File: src/rtl/uart_pkg.sv
// Shared types and helpers for the UART transmit/receive pair.
package uart_pkg;

  typedef enum logic [2:0] {IDLE, START, DATA, PARITY, STOP} uart_tx_state_t;

  localparam int DATA_BITS = 8;

  function automatic int baud_clocks(input int clk_hz, input int baud);
    return clk_hz / baud;
  endfunction

endpackage

File: src/rtl/baud_timer.sv
// Bit-period timer: counts 0..BAUD_CLOCKS-1 and flags the terminal count.
module baud_timer #(
  parameter int BAUD_CLOCKS = 10
) (
  input  logic clk,
  input  logic rst,
  input  logic clear,
  output logic tick,
  output logic pre_tick
);

  localparam int CW = $clog2(BAUD_CLOCKS);
  localparam logic [CW-1:0] LAST = CW'(BAUD_CLOCKS - 1);
  localparam logic [CW-1:0] PRE  = CW'(BAUD_CLOCKS - 2);

  logic [CW-1:0] cnt_q, cnt_d;

  assign tick     = (cnt_q == LAST);
  // Lets the owner register a flag that lands on the final cycle of a bit.
  assign pre_tick = (cnt_q == PRE);

  always_comb begin
    cnt_d = cnt_q + CW'(1);
    if (clear || tick) cnt_d = '0;
  end

  always_ff @(posedge clk or posedge rst) begin
    if (rst) cnt_q <= '0;
    else     cnt_q <= cnt_d;
  end

endmodule

File: src/rtl/uart_transmitter.sv
// 8-N-1 UART transmitter with optional parity; every output is a flop.
module uart_transmitter
  import uart_pkg::*;
#(
  parameter int CLK_FREQUENCY = 100_000_000,
  parameter int BAUD_RATE     = 19_200,
  parameter bit PARITY_EN     = 1'b0,
  parameter bit PARITY_ODD    = 1'b0
) (
  input  logic       clk,
  input  logic       rst,
  input  logic       send,
  input  logic [7:0] din,
  output logic       busy,
  output logic       tx_done,
  output logic       tx_out
);

  localparam int BAUD_CLOCKS = baud_clocks(CLK_FREQUENCY, BAUD_RATE);

  uart_tx_state_t       state_q;
  logic [DATA_BITS-1:0] shift_q;
  logic [2:0]           bit_cnt_q;
  logic                 parity_q, tx_q, busy_q, done_q;
  logic                 accept, tick, pre_tick;

  assign accept = (state_q == IDLE) && send;

  baud_timer #(.BAUD_CLOCKS(BAUD_CLOCKS)) u_baud (
    .clk      (clk),
    .rst      (rst),
    .clear    (accept),
    .tick     (tick),
    .pre_tick (pre_tick)
  );

  always_ff @(posedge clk or posedge rst) begin
    if (rst) begin
      state_q   <= IDLE;
      shift_q   <= '0;
      bit_cnt_q <= '0;
      parity_q  <= 1'b0;
      tx_q      <= 1'b1;
      busy_q    <= 1'b0;
      done_q    <= 1'b0;
    end else begin
      done_q <= 1'b0;
      unique case (state_q)
        IDLE: if (send) begin
          shift_q  <= din;
          parity_q <= (^din) ^ PARITY_ODD;
          state_q  <= START;
          tx_q     <= 1'b0;
          busy_q   <= 1'b1;
        end
        START: if (tick) begin
          state_q   <= DATA;
          bit_cnt_q <= '0;
          tx_q      <= shift_q[0];
        end
        DATA: if (tick) begin
          if (bit_cnt_q == 3'(DATA_BITS - 1)) begin
            if (PARITY_EN) begin
              state_q <= PARITY;
              tx_q    <= parity_q;
            end else begin
              state_q <= STOP;
              tx_q    <= 1'b1;
            end
          end else begin
            // Drive the bit that becomes shift[0] after this shift.
            shift_q   <= shift_q >> 1;
            tx_q      <= shift_q[1];
            bit_cnt_q <= bit_cnt_q + 3'd1;
          end
        end
        PARITY: if (tick) begin
          state_q <= STOP;
          tx_q    <= 1'b1;
        end
        STOP: begin
          done_q <= pre_tick;
          if (tick) begin
            state_q <= IDLE;
            busy_q  <= 1'b0;
          end
        end
        default: state_q <= IDLE;
      endcase
    end
  end

  assign tx_out  = tx_q;
  assign busy    = busy_q;
  assign tx_done = done_q;

endmodule
File: config.mk
export PLATFORM = ihp-sg13g2
export DESIGN_NAME = uart_transmitter
export DESIGN_NICKNAME = d
export VERILOG_FILES = /design/src/rtl/uart_pkg.sv /design/src/rtl/baud_timer.sv /design/src/rtl/uart_transmitter.sv
export SDC_FILE = /design/constraint.sdc
export NUM_CORES = 1
export LEC_CHECK = 0
export ABC_AREA = 1
export BUFFER_PORTS_ARGS = -buffer_cell sg13g2_buf_2
export CORE_MARGIN = 20
export CORE_UTILIZATION = 55
export CTS_CLUSTER_SIZE = 5
export DETAILED_ROUTE_END_ITERATION = 12
export GPL_TIMING_DRIVEN = 0
export PLACE_DENSITY = 0.77
export SLEW_MARGIN = 10
export SYNTH_ARGS = -nofsm -noshare
export SYNTH_HDL_FRONTEND = slang
export SYNTH_SLANG_ARGS = --single-unit
File: constraint.sdc
create_clock -name clk -period 3.3 [get_ports clk]
set_input_delay 0.66 -clock clk [delete_from_list [all_inputs] [get_ports clk]]
set_output_delay 0.66 -clock clk [all_outputs]
set_load 0.02 [all_outputs]
File: ihp-sg13g2_excerpts/config.mk
# Some lines of ihp-sg13g2/config.mk
# A value set with ?= is a default, which the design's own settings replace.
export DONT_USE_CELLS += \
sg13g2_lgcp_1 \
sg13g2_sighold \
sg13g2_slgcp_1 \
sg13g2_dfrbp_2
export MIN_ROUTING_LAYER    ?= Metal2
export MAX_ROUTING_LAYER    ?= Metal5
File: ihp-sg13g2_excerpts/tech.lef
# Some lines of ihp-sg13g2/lef/sg13g2_tech.lef
LAYER Metal1
  TYPE ROUTING ;
  DIRECTION HORIZONTAL ;
  PITCH 0.42 ;
  WIDTH 0.16 ;
END Metal1
LAYER Metal2
  TYPE ROUTING ;
  DIRECTION VERTICAL ;
  PITCH 0.48 ;
  WIDTH 0.20 ;
END Metal2
LAYER Metal3
  TYPE ROUTING ;
  DIRECTION HORIZONTAL ;
  PITCH 0.42 ;
  WIDTH 0.20 ;
END Metal3
LAYER Metal4
  TYPE ROUTING ;
  DIRECTION VERTICAL ;
  PITCH 0.48 ;
  WIDTH 0.20 ;
END Metal4
LAYER Metal5
  TYPE ROUTING ;
  DIRECTION HORIZONTAL ;
  PITCH 0.42 ;
  WIDTH 0.20 ;
END Metal5
# Some lines of ihp-sg13g2/lef/sg13g2_stdcell.lef
SITE CoreSite
  CLASS CORE ;
  SIZE 0.48 BY 3.78 ;
END CoreSite
File: ihp-sg13g2_excerpts/setRC.tcl
# Some lines of ihp-sg13g2/setRC.tcl
# kohm/um and pF/um, for estimates until the routed wires are extracted.
set_layer_rc -layer Metal2 -resistance 2.53519E-03 -capacitance 1.69121E-04
set_layer_rc -layer Metal3 -resistance 1.54329E-03 -capacitance 1.82832E-04
set_layer_rc -layer Metal4 -resistance 6.31424E-04 -capacitance 1.66454E-04
set_layer_rc -layer Metal5 -resistance 6.84051E-04 -capacitance 8.57431E-05
set_wire_rc -signal -resistance 2.07259E-03 -capacitance 1.73072E-04
set_wire_rc -clock -resistance 2.48603E-03 -capacitance 1.44812E-04
File: ihp-sg13g2_excerpts/cells.lib
/* An excerpt, not the whole library; the values are those that the flow read. It holds, for a
   selection of cell families, the type with the most total area after synthesis of the first run.
   It also covers part of the worst setup path after synthesis of the first run. Some of that path's
   arcs have their delay table, in full. The other tables are samples, cut to their first index
   points. Everything else is left out. */
/* ihp-sg13g2/lib/sg13g2_stdcell_typ_1p20V_25C.lib */
library (sg13g2_stdcell_typ_1p20V_25C) {
  delay_model : table_lookup;
  capacitive_load_unit (1,pf);
  leakage_power_unit : "1pW";
  time_unit : "1ns";
  voltage_unit : "1V";
  input_threshold_pct_fall : 50;
  input_threshold_pct_rise : 50;
  nom_temperature : 25;
  nom_voltage : 1.2;
  output_threshold_pct_fall : 50;
  output_threshold_pct_rise : 50;
  slew_lower_threshold_pct_fall : 20;
  slew_lower_threshold_pct_rise : 20;
  slew_upper_threshold_pct_fall : 80;
  slew_upper_threshold_pct_rise : 80;
  operating_conditions (sg13g2_stdcell_typ_1p20V_25C) {
    process : 1;
    temperature : 25;
    voltage : 1.2;
  }
  lu_table_template (TIMING_DELAY_7x7ds1) {
    variable_1 : input_net_transition;
    variable_2 : total_output_net_capacitance;
  }
  power_lut_template (passive_POWER_7x1ds1) {
    variable_1 : input_transition_time;
  }
  cell (sg13g2_dfrbpq_1) {
    area : 48.9888;
    cell_leakage_power : 510.516;
    pin (Q) {
      direction : "output";
      function : "IQ";
    }
    pin (CLK) {
      direction : "input";
      capacitance : 0.00276968;
      rise_capacitance : 0.00296935;
      fall_capacitance : 0.00253673;
      internal_power () {
        rise_power (passive_POWER_7x1ds1) {
          index_1 ("0.0186, 0.0966, 0.174");
          values ( \
            "0.0110468, 0.0106605, 0.0106869" \
          );
        }
      }
    }
    pin (D) {
      direction : "input";
      capacitance : 0.00141962;
      rise_capacitance : 0.00140953;
      fall_capacitance : 0.00142972;
    }
    pin (RESET_B) {
      direction : "input";
      capacitance : 0.00508666;
      rise_capacitance : 0.00509659;
      fall_capacitance : 0.00507838;
    }
    ff (IQ,IQN) {
      clear : "RESET_B'";
      clocked_on : "CLK";
      next_state : "D";
    }
  }
  cell (sg13g2_inv_1) {
    area : 5.4432;
    cell_leakage_power : 63.0032;
    pin (Y) {
      direction : "output";
      function : "!(A)";
    }
    pin (A) {
      direction : "input";
      capacitance : 0.00286745;
      rise_capacitance : 0.0029192;
      fall_capacitance : 0.00281571;
    }
  }
  cell (sg13g2_nand2_1) {
    area : 7.2576;
    cell_leakage_power : 81.2456;
    pin (Y) {
      direction : "output";
      function : "!(A*B)";
      timing () {
        related_pin : "A";
        timing_sense : negative_unate;
        timing_type : combinational;
        cell_fall (TIMING_DELAY_7x7ds1) {
          index_1 ("0.0186, 0.0966, 0.174, 0.3294, 0.6408, 1.263, 2.5074");
          index_2 ("0.001, 0.0234, 0.039, 0.0648, 0.108, 0.18, 0.3");
          values ( \
            "0.0301493, 0.124142, 0.187883, 0.29313, 0.469409, 0.762919, 1.25192", \
            "0.0529312, 0.165599, 0.230177, 0.335584, 0.511926, 0.805905, 1.2946", \
            "0.0657727, 0.201198, 0.27019, 0.377409, 0.55381, 0.84744, 1.33675", \
            "0.083334, 0.257155, 0.338092, 0.455491, 0.636576, 0.930417, 1.41947", \
            "0.108238, 0.339725, 0.442995, 0.58445, 0.789091, 1.09727, 1.58804", \
            "0.142924, 0.458353, 0.594399, 0.778627, 1.03151, 1.38982, 1.91688", \
            "0.191579, 0.617376, 0.80621, 1.05328, 1.38733, 1.84044, 2.47157" \
          );
        }
      }
    }
    pin (A) {
      direction : "input";
      capacitance : 0.00288593;
      rise_capacitance : 0.00292764;
      fall_capacitance : 0.00284422;
    }
    pin (B) {
      direction : "input";
      capacitance : 0.00297812;
      rise_capacitance : 0.00309603;
      fall_capacitance : 0.0028602;
    }
  }
  cell (sg13g2_nor2_1) {
    area : 7.2576;
    cell_leakage_power : 82.9235;
    pin (Y) {
      direction : "output";
      function : "!(A+B)";
      timing () {
        related_pin : "B";
        timing_sense : negative_unate;
        timing_type : combinational;
        cell_rise (TIMING_DELAY_7x7ds1) {
          index_1 ("0.0186, 0.0966, 0.174, 0.3294, 0.6408, 1.263, 2.5074");
          index_2 ("0.001, 0.0234, 0.039, 0.0648, 0.108, 0.18, 0.3");
          values ( \
            "0.0354437, 0.167884, 0.257977, 0.406183, 0.654438, 1.06774, 1.75696", \
            "0.0583183, 0.203188, 0.293381, 0.442158, 0.690831, 1.10461, 1.79402", \
            "0.0706742, 0.236449, 0.327929, 0.476635, 0.725244, 1.14, 1.82824", \
            "0.0875366, 0.294866, 0.395804, 0.54924, 0.798443, 1.21217, 1.90141", \
            "0.110238, 0.382659, 0.507416, 0.682432, 0.944948, 1.36212, 2.05097", \
            "0.139966, 0.503209, 0.664244, 0.885028, 1.19355, 1.64636, 2.34522", \
            "0.178398, 0.659607, 0.878351, 1.16965, 1.5666, 2.11326, 2.89652" \
          );
        }
      }
    }
    pin (A) {
      direction : "input";
      capacitance : 0.00304068;
      rise_capacitance : 0.00301218;
      fall_capacitance : 0.00306918;
    }
    pin (B) {
      direction : "input";
      capacitance : 0.00291906;
      rise_capacitance : 0.00299277;
      fall_capacitance : 0.00284534;
    }
  }
  cell (sg13g2_o21ai_1) {
    area : 9.072;
    cell_leakage_power : 126.64;
    pin (Y) {
      direction : "output";
      function : "!((A1+A2)*B1)";
    }
    pin (A1) {
      direction : "input";
      capacitance : 0.00337155;
      rise_capacitance : 0.00346418;
      fall_capacitance : 0.00327892;
    }
    pin (A2) {
      direction : "input";
      capacitance : 0.0033406;
      rise_capacitance : 0.00352754;
      fall_capacitance : 0.00315366;
    }
    pin (B1) {
      direction : "input";
      capacitance : 0.00320963;
      rise_capacitance : 0.00329962;
      fall_capacitance : 0.00311964;
    }
  }
}
# == Word-level counts from Yosys, hierarchy flattened ==
# Index checks and enable logic that the tools add are counted.
# Widths: inputs -> output; s select.
# classes
n_addsub,2
n_eq_ne,14
mux,25
n_reduce_logical,12
# op_table
op,n
$eq 13x13->1 const B,2
$mux 3,8
$mux 8,3
$pmux 8 s2,1
$pmux 3 s5,1
$add 13x1->13 const B,1
$mux 13,1
$mux 1,8
$ne 2x1->1 const B,4
$reduce_and 4->1,2
$eq 3x2->1 const B,2
$eq 3x3->1 const B,2
$ne 2x2->1 const B,3
$pmux 3 s2,1
$reduce_and 6->1,1
$reduce_bool 2->1,3
$reduce_and 5->1,1
$pmux 1 s4,1
$reduce_bool 4->1,1
$add 3x1->3 const B,1
$eq 3x1->1 const B,1
$logic_not 3->1,1
$reduce_and 3->1,1
$pmux 1 s2,1
other kinds (2),2
# totals
regBits,30
inputBits,11
elab_cells,60

# == Logic depth before layout (Yosys ltp) ==
# Gate-level depths: netlist of the first run.
# depth
depth_word,4
mapped_depth,9

# == Modules after synthesis ==
# A second synthesis of the first run with hierarchy kept.
# hier_totals
hier_cells,197
area_unflattened_um2,2835.9
# by_module_without_submodules
mod,instances,cells_per_inst,area_each_um2,seq_area_each_um2
uart_transmitter,1,126,1720.1,832.8
baud_timer,1,71,1115.9,636.9

# == Least setup slack after synthesis of the first run ==
# No wires, ideal clock.
# synth_path
path_kind,input to register
start,in send
end,reg shift_q[0]
setup_time_ns,0.128
arrival_time_ns,1.224
t_required_ns,3.172
slack_ns,1.948
stages,7
cell_sequence,nor2_1 > nor2_1 > nand3b_1 > a21oi_2 > buf_2 > nand2_1 > o21ai_1
# synth_via
elab_chain_cells,2
# synth_rtl
item,line_no,text
start: declaration,uart_transmitter.sv:12,"input logic send,"
$ne 2x2->1 (no line),n/a,
$reduce_and 4->1 (no line),n/a,
end signal: assignment,uart_transmitter.sv:50,shift_q <= din;
end signal: assignment,uart_transmitter.sv:72,shift_q <= shift_q >> 1;
end: declaration,uart_transmitter.sv:22,logic [DATA_BITS-1:0] shift_q;
# Every way passes these cells.
# A chain may end at the register's enable or synchronous reset.

# == Final worst setup path of the first run ==
# layout_path
start,reg u_baud.cnt_q[0]
end,reg shift_q[1]
# layout_via
elab_chain_cells,3
# layout_rtl
item,line_no,text
start: declaration,baud_timer.sv:16,"logic [CW-1:0] cnt_q, cnt_d;"
start signal: assignment,baud_timer.sv:29,else cnt_q <= cnt_d;
$eq 13x13->1,baud_timer.sv:18,assign tick = (cnt_q == LAST);
$ne 2x1->1 (no line),n/a,
$reduce_and 4->1 (no line),n/a,
# Every way passes these cells.

# == Use of the excerpt's cells after synthesis of the first run ==
# synth_cells_by_type
lib_cell,n,area_um2
dfrbpq_1,30,1469.7
nand2_1,30,217.7
o21ai_1,22,199.6
inv_1,31,168.7
nor2_1,21,152.4
types not in the excerpt (18),49,493.5
all cells,183,2701.6

# == Slew, load and delay along the worst setup path after synthesis of the first run ==
# No wires, ideal clock.
# synth_path_start
path_kind,input to register
input_arrival_ns,0.6600
# synth_path_arcs
lib_cell,pins,edges,input_transition_ns,fanout,load_cap_pF,arc_delay_ns,out_arrival_ns
nor2_1,A -> Y,rise -> fall,0.0000,2,0.0056,0.0286,0.6886
nor2_1,B -> Y,fall -> rise,0.0296,2,0.0057,0.0668,0.7554
nand3b_1,C -> Y,rise -> fall,0.0682,1,0.0055,0.1042,0.8596
a21oi_2,B1 -> Y,fall -> rise,0.0769,7,0.0202,0.1200,0.9795
buf_2,A -> X,rise -> rise,0.1150,10,0.0341,0.1510,1.1305
nand2_1,A -> Y,rise -> fall,0.0811,1,0.0031,0.0587,1.1892
o21ai_1,B1 -> Y,fall -> rise,0.0421,1,0.0014,0.0349,1.2241
# synth_path_end
arrival_time_ns,1.2241
t_required_ns,3.1721
slack_ns,1.9480

==> out/metrics.yaml, run 1 <==
maxCapViolCount: 0
clock_skew_ps: 5.30
post-dp-hpwl_um: 3300
syn_inst: 183
finalHoldViolCount: 0
htreeDepth: 3
end_kind: "flop"
grt_pass1_wl_um: 7050
synth_seq_cells: 30
finalSetupViolCount: 0
required_ps: 3370
cts_hold_buf: 0
cts_tree: "built"
worstSetupPathType: "reg2reg"
drive_gt1_share_pct: 13.5
die_w_um: 110
seq_area_frac_synth_pct: 54.4
worstPathArrival_ps: 1650
layout.nets: 226
antenna_left: 0
multi_input_area_um2: 1040
rows: 17
yosys.area_share.simple_pct: 27.5
clock_latency_ps: 210
status: "finished clean"
irDropWorstVdd_v: 0.00202
clk_pin_slew_ps: 40
syn2layout_area_growth_pct: 11.8
grt_remaining_overflow: 0
power_leakage_nw: 103
dieArea_um2: 12100
synth_xor_area_share_pct: 0
yosys-top-cells-area: "dfrbpq_1 54%, nand2_1 8.1%, o21ai_1 7.4%"
nFillCells: 236
synth_comb_area_leader: "simple AND/OR/NAND/NOR gates"
syn_area_um2: 2700
cts_root_buf: "buf_4"
regToRegSetupSlack_ps: 1720
wl_um: 4280
drc: 0
min_period_ps: 1580
worst_pin_slew_ps: 268
post-cts-setup-buffer-count: 0
drv_fanout: 0
synthesis.nets: 194
fin_crit_sh_pct: 47.9
seq_area_um2: 1470
die_y_um: 110
n_tap_cell: 0
firstDrtPassIters: 4
post_cts_resized: 0
grt_pass1_vias: 1261
antenna_found_initial: 0
synth_compound_area_share_pct: 10.9
rsz0062_at_grt: "false"
n_antenna_cell: 0
fin_ws_ps: 1720
cts_made_buffers: 9
fmax_mhz: 633
yosys_warnings: 1
start_util_pct: 60.4
crit_path_max_fanout: 8
gp_congestion: 0.482
via_per_inst: 5.83
place_ws_ps: 1540
grt.total_usage_pct: 5.24
tns_ps: 0
hold_class: "reg2reg"
vias: 1254
synth_top_area_cell: "dfrbpq_1"
maxSlewHeadroom_pct: 89.3
start_kind: "flop"
synth_mux_area_share_pct: 0
port_buffers: 13
p_total_mw: 1.13
cts_sinks: 30
power_density_nw_per_um2: 375
syn_area_per_cell_um2: 14.8
synth_top_area_share_pct: 54.4
drt_iter0_drc: 65
grt_max_degree: 9
ys_types: 23
core_area_um2: 4470
clk_path_buf_depth: 2
wl_per_cell_um: 19.9
drv_slew: 0
io_pins: 14
## synth_stat cells
master	n
nor3_2	2
a21o_1	2
nand3_1	6
nand2_2	1
buf_2	1
nor4_1	2
o21ai_1	22
a21oi_1	5
nor2b_2	1
nand3b_1	1
dfrbpq_1	30
and2_1	1
nand2b_1	2
nand2_1	30
nand2b_2	1
nand4_1	3
nor3_1	15
buf_1	2
a21oi_2	1
inv_1	31
a22oi_1	1
nor2b_1	2
nor2_1	21
## worst max-delay path, stage by stage, from the launching register on
cell and delay (ps):
dfrbpq_1 220, nand3_1 190, nor3_1 150, nand2b_1 220
a21oi_2 200, buf_2 140, buf_1 170, nand2_1 90
o21ai_1 50
## state kept, by name, summed over array words and instances, names as in the netlist
signal	count
u_baud.cnt_q	13
bit_cnt_q	3
state_q	3
tx_out	1
busy	1
shift_q	8
tx_done	1
## cells in the final DEF (no fill, tap or decap), types with 2 or more instances in the layout
cell and instances:
inv_1 33, a21o_1 2, nor2b_1 2, nand4_1 3, a21oi_1 5, dfrbpq_1 30
nor4_1 2, nor2_1 21, o21ai_1 22, buf_4 9, nand3_1 6, nor3_1 15
nor3_2 2, nand2b_1 2, buf_2 14, buf_1 10, nand2_1 30
## per-stage QoR
stage / cell area (µm²) / utilization (%) / cells / hold slack [ps]
floorplan: 2700 / - / 183 / 268
global placement: 2820 / 63.0 / 196 / 281
detailed placement: 2880 / 64.3 / 204 / 293
CTS: 3020 / 67.5 / 215 / 304
global route: 3020 / 67.5 / 215 / 320
finish: 3020 / 67.5 / 215 / 299
## per-layer routing
metal	wire length (µm)	GRT usage [%]
Metal5	0	0
Metal2	2270	12.6
Metal3	1910	8.77
Metal4	100	0
## area by class of cell
class / instances / share of cell area (%)
plain buffers: 3 / 0.781
repair buffers: 21 / 5.83
inverters: 31 / 5.59
multi-input cells: 119 / 34.4
flip-flops and latches: 30 / 48.7
clock buffers: 9 / 4.33
clock inverters: 2 / 0.361
## report_power, final
part,total (mW),internal [mW],switching (mW)
Combinational,0.274,0.0963,0.178
Clock,0.183,0.101,0.0813
Sequential,0.674,0.641,0.0330
Total,1.13,0.839,0.292
## kinds of logic after synthesis
kind of cell | count (synthesis)
AOI/OAI and AO/OA | 31
buffers and inverters | 34
DFF | 30
and+or+nand+nor | 88
## final timing paths
kind	to	from	cells past startpoint
min reg2reg	bit_cnt_q[1]$_DFFE_PP0P_	bit_cnt_q[1]$_DFFE_PP0P_	2
max	shift_q[1]$_DFFE_PP0P_	u_baud.cnt_q[0]$_DFF_PP0_	8
max in group asynchronous	tx_done$_DFF_PP0_	rst	5
max reg2reg	shift_q[1]$_DFFE_PP0P_	u_baud.cnt_q[0]$_DFF_PP0_	8
min	bit_cnt_q[1]$_DFFE_PP0P_	bit_cnt_q[1]$_DFFE_PP0P_	2
min in group asynchronous	shift_q[7]$_DFFE_PP0P_	rst	3
Note: power is estimated with default switching activity, not from simulation.
==> run 2: changes to the inputs <==
Clock period 3.3 ns to 1.6 ns, I/O delays scaled along.
==> out/metrics.yaml, run 2 (synthesis results as in run 1) <==
crit_path_max_fanout: 8  # unchanged
irDropWorstVdd_v: 0.00824  # +310%
die_w_um: 110  # unchanged
grt_remaining_overflow: 0  # unchanged
clock_latency_ps: 210  # about the same
grt_max_degree: 9  # unchanged
dp_cells: 204  # unchanged
wl_per_cell_um: 20.0  # +0.17%
drt_iter0_drc: 82  # +26%
die_y_um: 110  # unchanged
drv_fanout: 0  # unchanged
core_area_um2: 4470  # unchanged
post-dp-hpwl_um: 3300  # unchanged
cts_tree: "built"
clk_pin_slew_ps: 40  # about the same
n_tap_cell: 0  # unchanged
start_util_pct: 60.4  # unchanged
n_antenna_cell: 0  # unchanged
grt_pass1_wl_um: 7050  # unchanged
rows: 17  # unchanged
drc: 0  # unchanged
firstDrtPassIters: 4  # unchanged
required_ps: 1670  # -1700 ps
tns_ps: 0  # unchanged
fin_ws_ps: 92.2  # -1630 ps
top_regs: "u_baud.cnt_q x13, shift_q x8"
finalHoldViolCount: 0  # unchanged
drive_gt1_share_pct: 13.5  # -0.035 points
worstSetupPathType: "reg2reg"
clk_path_buf_depth: 2  # unchanged
min_period_ps: 1510  # -73.0 ps
largest_reg_flops: 13  # unchanged
dieArea_um2: 12100  # unchanged
final_cell_mix: "33 x inv_1, 30 x nand2_1, 30 x dfrbpq_1, 22 x o21ai_1, 21 x nor2_1"
end_kind: "flop"
fmax_mhz: 663  # +4.8%
grt.total_usage_pct: 5.24  # unchanged
via_per_inst: 5.85  # +0.33%
worst_pin_slew_ps: 272  # +3.83 ps
antenna_found_initial: 0  # unchanged
htreeDepth: 3  # unchanged
status: "finished clean"
largest_register: "u_baud.cnt_q"
clock_skew_ps: 5.18  # -0.112 ps
start_kind: "flop"
hold_class: "in2reg"
final_common_cell: "inv_1"
cts_hold_buf: 0  # unchanged
vias: 1305  # +4.1%
place_ws_ps: 20.5  # -1520 ps
grt_pass1_vias: 1261  # unchanged
maxSlewHeadroom_pct: 89.1  # -0.15 points
port_buffers: 13  # unchanged
cts_sinks: 30  # unchanged
finalSetupViolCount: 0  # unchanged
wl_um: 4450  # +3.9%
power_leakage_nw: 99.1  # -3.3%
drv_slew: 0  # unchanged
cts_made_buffers: 9  # unchanged
antenna_left: 0  # unchanged
power_density_nw_per_um2: 772  # +110%
cts_root_buf: "buf_4"
fin_crit_sh_pct: 94.2  # +46 points
gp_congestion: 0.482  # unchanged
worstPathArrival_ps: 1580  # -70 ps
syn2layout_area_growth_pct: 14.1
whs_ps: 280  # -19.2 ps
finalNonFillerCells: 223  # +3.7%
maxCapViolCount: 0  # unchanged
io_pins: 14  # unchanged
final_util_pct: 68.9  # +1.4 points
layout.nets: 234  # +3.5%
## run 2: metrics by stage
stage               area, µm²  power, mW
floorplan                2700       1.80
global placement         2820       1.91
detailed placement       2880       1.96
CTS                      3020       2.34
global route             3080       2.51
finish                   3080       2.38
## run 2: repair_timing
action                                  CTS  global route
endpoints found under the setup margin    0             6
gates resized for setup                   0             1
setup buffers                             0             8
## run 2: worst paths after layout
check                                          start                        to  slack, ps  cells past startpoint
setup / recovery           u_baud.cnt_q[0]$_DFF_PP0_    shift_q[1]$_DFFE_PP0P_         90                      8
hold / removal                                din[7]    shift_q[7]$_DFFE_PP0P_        280                      3
setup reg to reg           u_baud.cnt_q[0]$_DFF_PP0_    shift_q[1]$_DFFE_PP0P_         90                      8
hold reg to reg             bit_cnt_q[1]$_DFFE_PP0P_  bit_cnt_q[1]$_DFFE_PP0P_        300                      2
max in group asynchronous                        rst         tx_done$_DFF_PP0_        580                      5
min in group asynchronous                        rst    shift_q[7]$_DFFE_PP0P_        450                      3
## run 2: final cells by class
type,instances,area [µm²]
Sequential cell,30,1470
Fill cell,231,1390
Multi-Input combinational cell,119,1050
Timing Repair Buffer,29,234
Inverter,31,169
Clock buffer,9,131
Buffer,3,23.6
Clock inverter,2,10.9
## run 2: power by group
group,internal [mW],switching [mW]
Clock,0.209,0.170
Sequential,1.32,0.0686
Combinational,0.226,0.385
Total,1.76,0.624
## run 2: worst max-delay path, cell delays in order (launching register included)
cell	delay, ps
dfrbpq_1	220
nand3_1	160
nor3_1	190
nand2b_2	170
a21oi_2	170
buf_2	130
buf_1	170
nand2_1	90
o21ai_1	50
## run 2: routing by layer
layer,global-route usage (%),part of all wire (%),wire (µm)
Metal2,12.6,53,2370
Metal3,8.77,44,1970
Metal4,0,2.5,112
Metal5,0,0,0
==> run 3: changes to the inputs <==
Settings changed: CORE_ASPECT_RATIO set to 0.8, SKIP_LAST_GASP set to 1.
==> out/metrics.yaml, run 3 (synthesis results as in run 1) <==
start_kind: "flop"
rsz0062_at_grt: "false"
grt_max_degree: 9  # unchanged
fin_crit_sh_pct: 90.3  # -4.0 points
worstSetupPathType: "reg2reg"
antenna_found_initial: 0  # unchanged
layout.nets: 228  # -2.6%
final_common_cell: "inv_1"
drt_iter0_drc: 86  # +4.9%
cp_slowest_cell: "nand4_1"
clock_latency_ps: 210  # about the same
worstPathArrival_ps: 1540  # -40 ps
final_cell_mix: "33 x inv_1, 30 x nand2_1, 30 x dfrbpq_1, 22 x o21ai_1, 21 x nor2_1"
cts_hold_buf: 0  # unchanged
drv_fanout: 0  # unchanged
post-dp-hpwl_um: 3380  # +2.4%
grt.total_usage_pct: 5.50  # +0.26 points
end_kind: "flop"
finalHoldViolCount: 0  # unchanged
firstDrtPassIters: 4  # unchanged
min_period_ps: 1440  # -63.5 ps
clk_pin_slew_ps: 40  # about the same
die_y_um: 103  # -6.7%
crit_path_max_fanout: 4  # -4
cts_tree: "built"
port_buffers: 13  # unchanged
core_area_um2: 4410  # -1.4%
clock_skew_ps: 4.20  # -0.986 ps
gp_congestion: 0.483  # +0.12%
wl_per_cell_um: 20.5  # +2.6%
wl_um: 4440  # -0.18%
n_tap_cell: 0  # unchanged
max_stage_delay_ps: 240  # +20 ps
multi_input_area_um2: 1050  # unchanged
die_w_um: 118  # +7.5%
io_pins: 14  # unchanged
crit_buf_inv: 1  # -1
drive_gt1_share_pct: 13.8  # +0.37 points
htreeDepth: 3  # unchanged
via_per_inst: 5.99  # +2.3%
antenna_left: 0  # unchanged
crit_family: "simple AND/OR/NAND/NOR gates"
fmax_mhz: 692  # +4.4%
finalSetupViolCount: 0  # unchanged
largest_reg_flops: 13  # unchanged
grt_pass1_vias: 1329  # +5.4%
required_ps: 1700  # +30 ps
tns_ps: 0  # unchanged
irDropWorstVdd_v: 0.00489  # -41%
hold_class: "in2reg"
syn2layout_area_growth_pct: 12.5
clk_path_buf_depth: 2  # unchanged
grt_pass1_wl_um: 7440  # +5.6%
power_leakage_nw: 100  # +0.92%
start_util_pct: 61.3  # +0.87 points
crit_chain: "nand3_1 -> buf_1 -> nor3_2 -> nand4_1 -> nor3_2 -> nand3_1 -> nand2b_2 -> nor2b_2"
dieArea_um2: 12200  # +0.29%
drc: 0  # unchanged
maxSlewHeadroom_pct: 90.5  # +1.3 points
cts_root_buf: "buf_4"
drv_slew: 0  # unchanged
n_antenna_cell: 0  # unchanged
nFillCells: 216  # -6.5%
whs_ps: 289  # +9.59 ps
maxCapViolCount: 0  # unchanged
grt_remaining_overflow: 0  # unchanged
worst_pin_slew_ps: 239  # -33.4 ps
top_regs: "u_baud.cnt_q x13, shift_q x8"
seq_area_um2: 1470  # unchanged
status: "finished clean"
rows: 15  # -2
power_density_nw_per_um2: 772  # about the same
cts_sinks: 30  # unchanged
cts_made_buffers: 9  # unchanged
largest_register: "u_baud.cnt_q"
vias: 1299  # -0.46%
==> run 3: cell count changes in the layout (fill, tap and decap cells not counted), sizes merged <==
cell  before  now
buf       41   35
==> run 3: worst paths after layout <==
| kind | from | to | slack [ps] | cells after the start |
|---|---|---|---|---|
| hold / removal | din[7] | shift_q[7]$_DFFE_PP0P_ | 290 | 3 |
| min in group asynchronous | rst | shift_q[7]$_DFFE_PP0P_ | 460 | 3 |
| setup / recovery | u_baud.cnt_q[1]$_DFF_PP0_ | u_baud.cnt_q[12]$_DFF_PP0_ | 160 | 8 |
| hold reg to reg | shift_q[0]$_DFFE_PP0P_ | shift_q[0]$_DFFE_PP0P_ | 300 | 2 |
| setup reg to reg | u_baud.cnt_q[1]$_DFF_PP0_ | u_baud.cnt_q[12]$_DFF_PP0_ | 160 | 8 |
| max in group asynchronous | rst | u_baud.cnt_q[8]$_DFF_PP0_ | 570 | 5 |
==> run 3: where the power goes <==
part	switching, mW	internal [mW]
Clock	0.175	0.209
Sequential	0.0719	1.32
Combinational	0.364	0.203
==> run 3: routing by layer <==
metal	track usage [%]	routed length, µm	up-vias
Metal1	-	-	682
Metal2	13.6	2270	577
Metal3	8.78	2010	40
Metal4	0.232	159	0
Metal5	0	0	-
==> run 3: repair_timing <==
item / CTS / global route
gates resized for setup: 0 / 1
setup buffers: 0 / 2
setup endpoints to repair: 0 / 5
==> run 3: per-stage QoR <==
step	utilization, %	setup WS (ps)	cells	cell area (µm²)	total power, mW
CTS	68.5	106	215	3020	2.35
global placement	64.0	274	196	2820	1.90
detailed placement	65.3	121	204	2880	1.96
floorplan	-	414	183	2700	1.80
finish	68.9	156	217	3040	2.35
global route	68.9	27.0	217	3040	2.47
==> run 3: worst min-delay path, delay by kind of cell <==
family	cells	cell delay (ps)
AOI/OAI and AO/OA	1	40
and+or+nand+nor	1	40
buffers and inverters	1	60
==> run 3: cell type report <==
class | count | area share [%]
flip-flops and latches | 30 | 48.4
plain buffers | 3 | 0.776
multi-input cells | 119 | 34.4
clock inverters | 2 | 0.358
clock buffers | 9 | 4.30
repair buffers | 23 | 6.27
inverters | 31 | 5.55
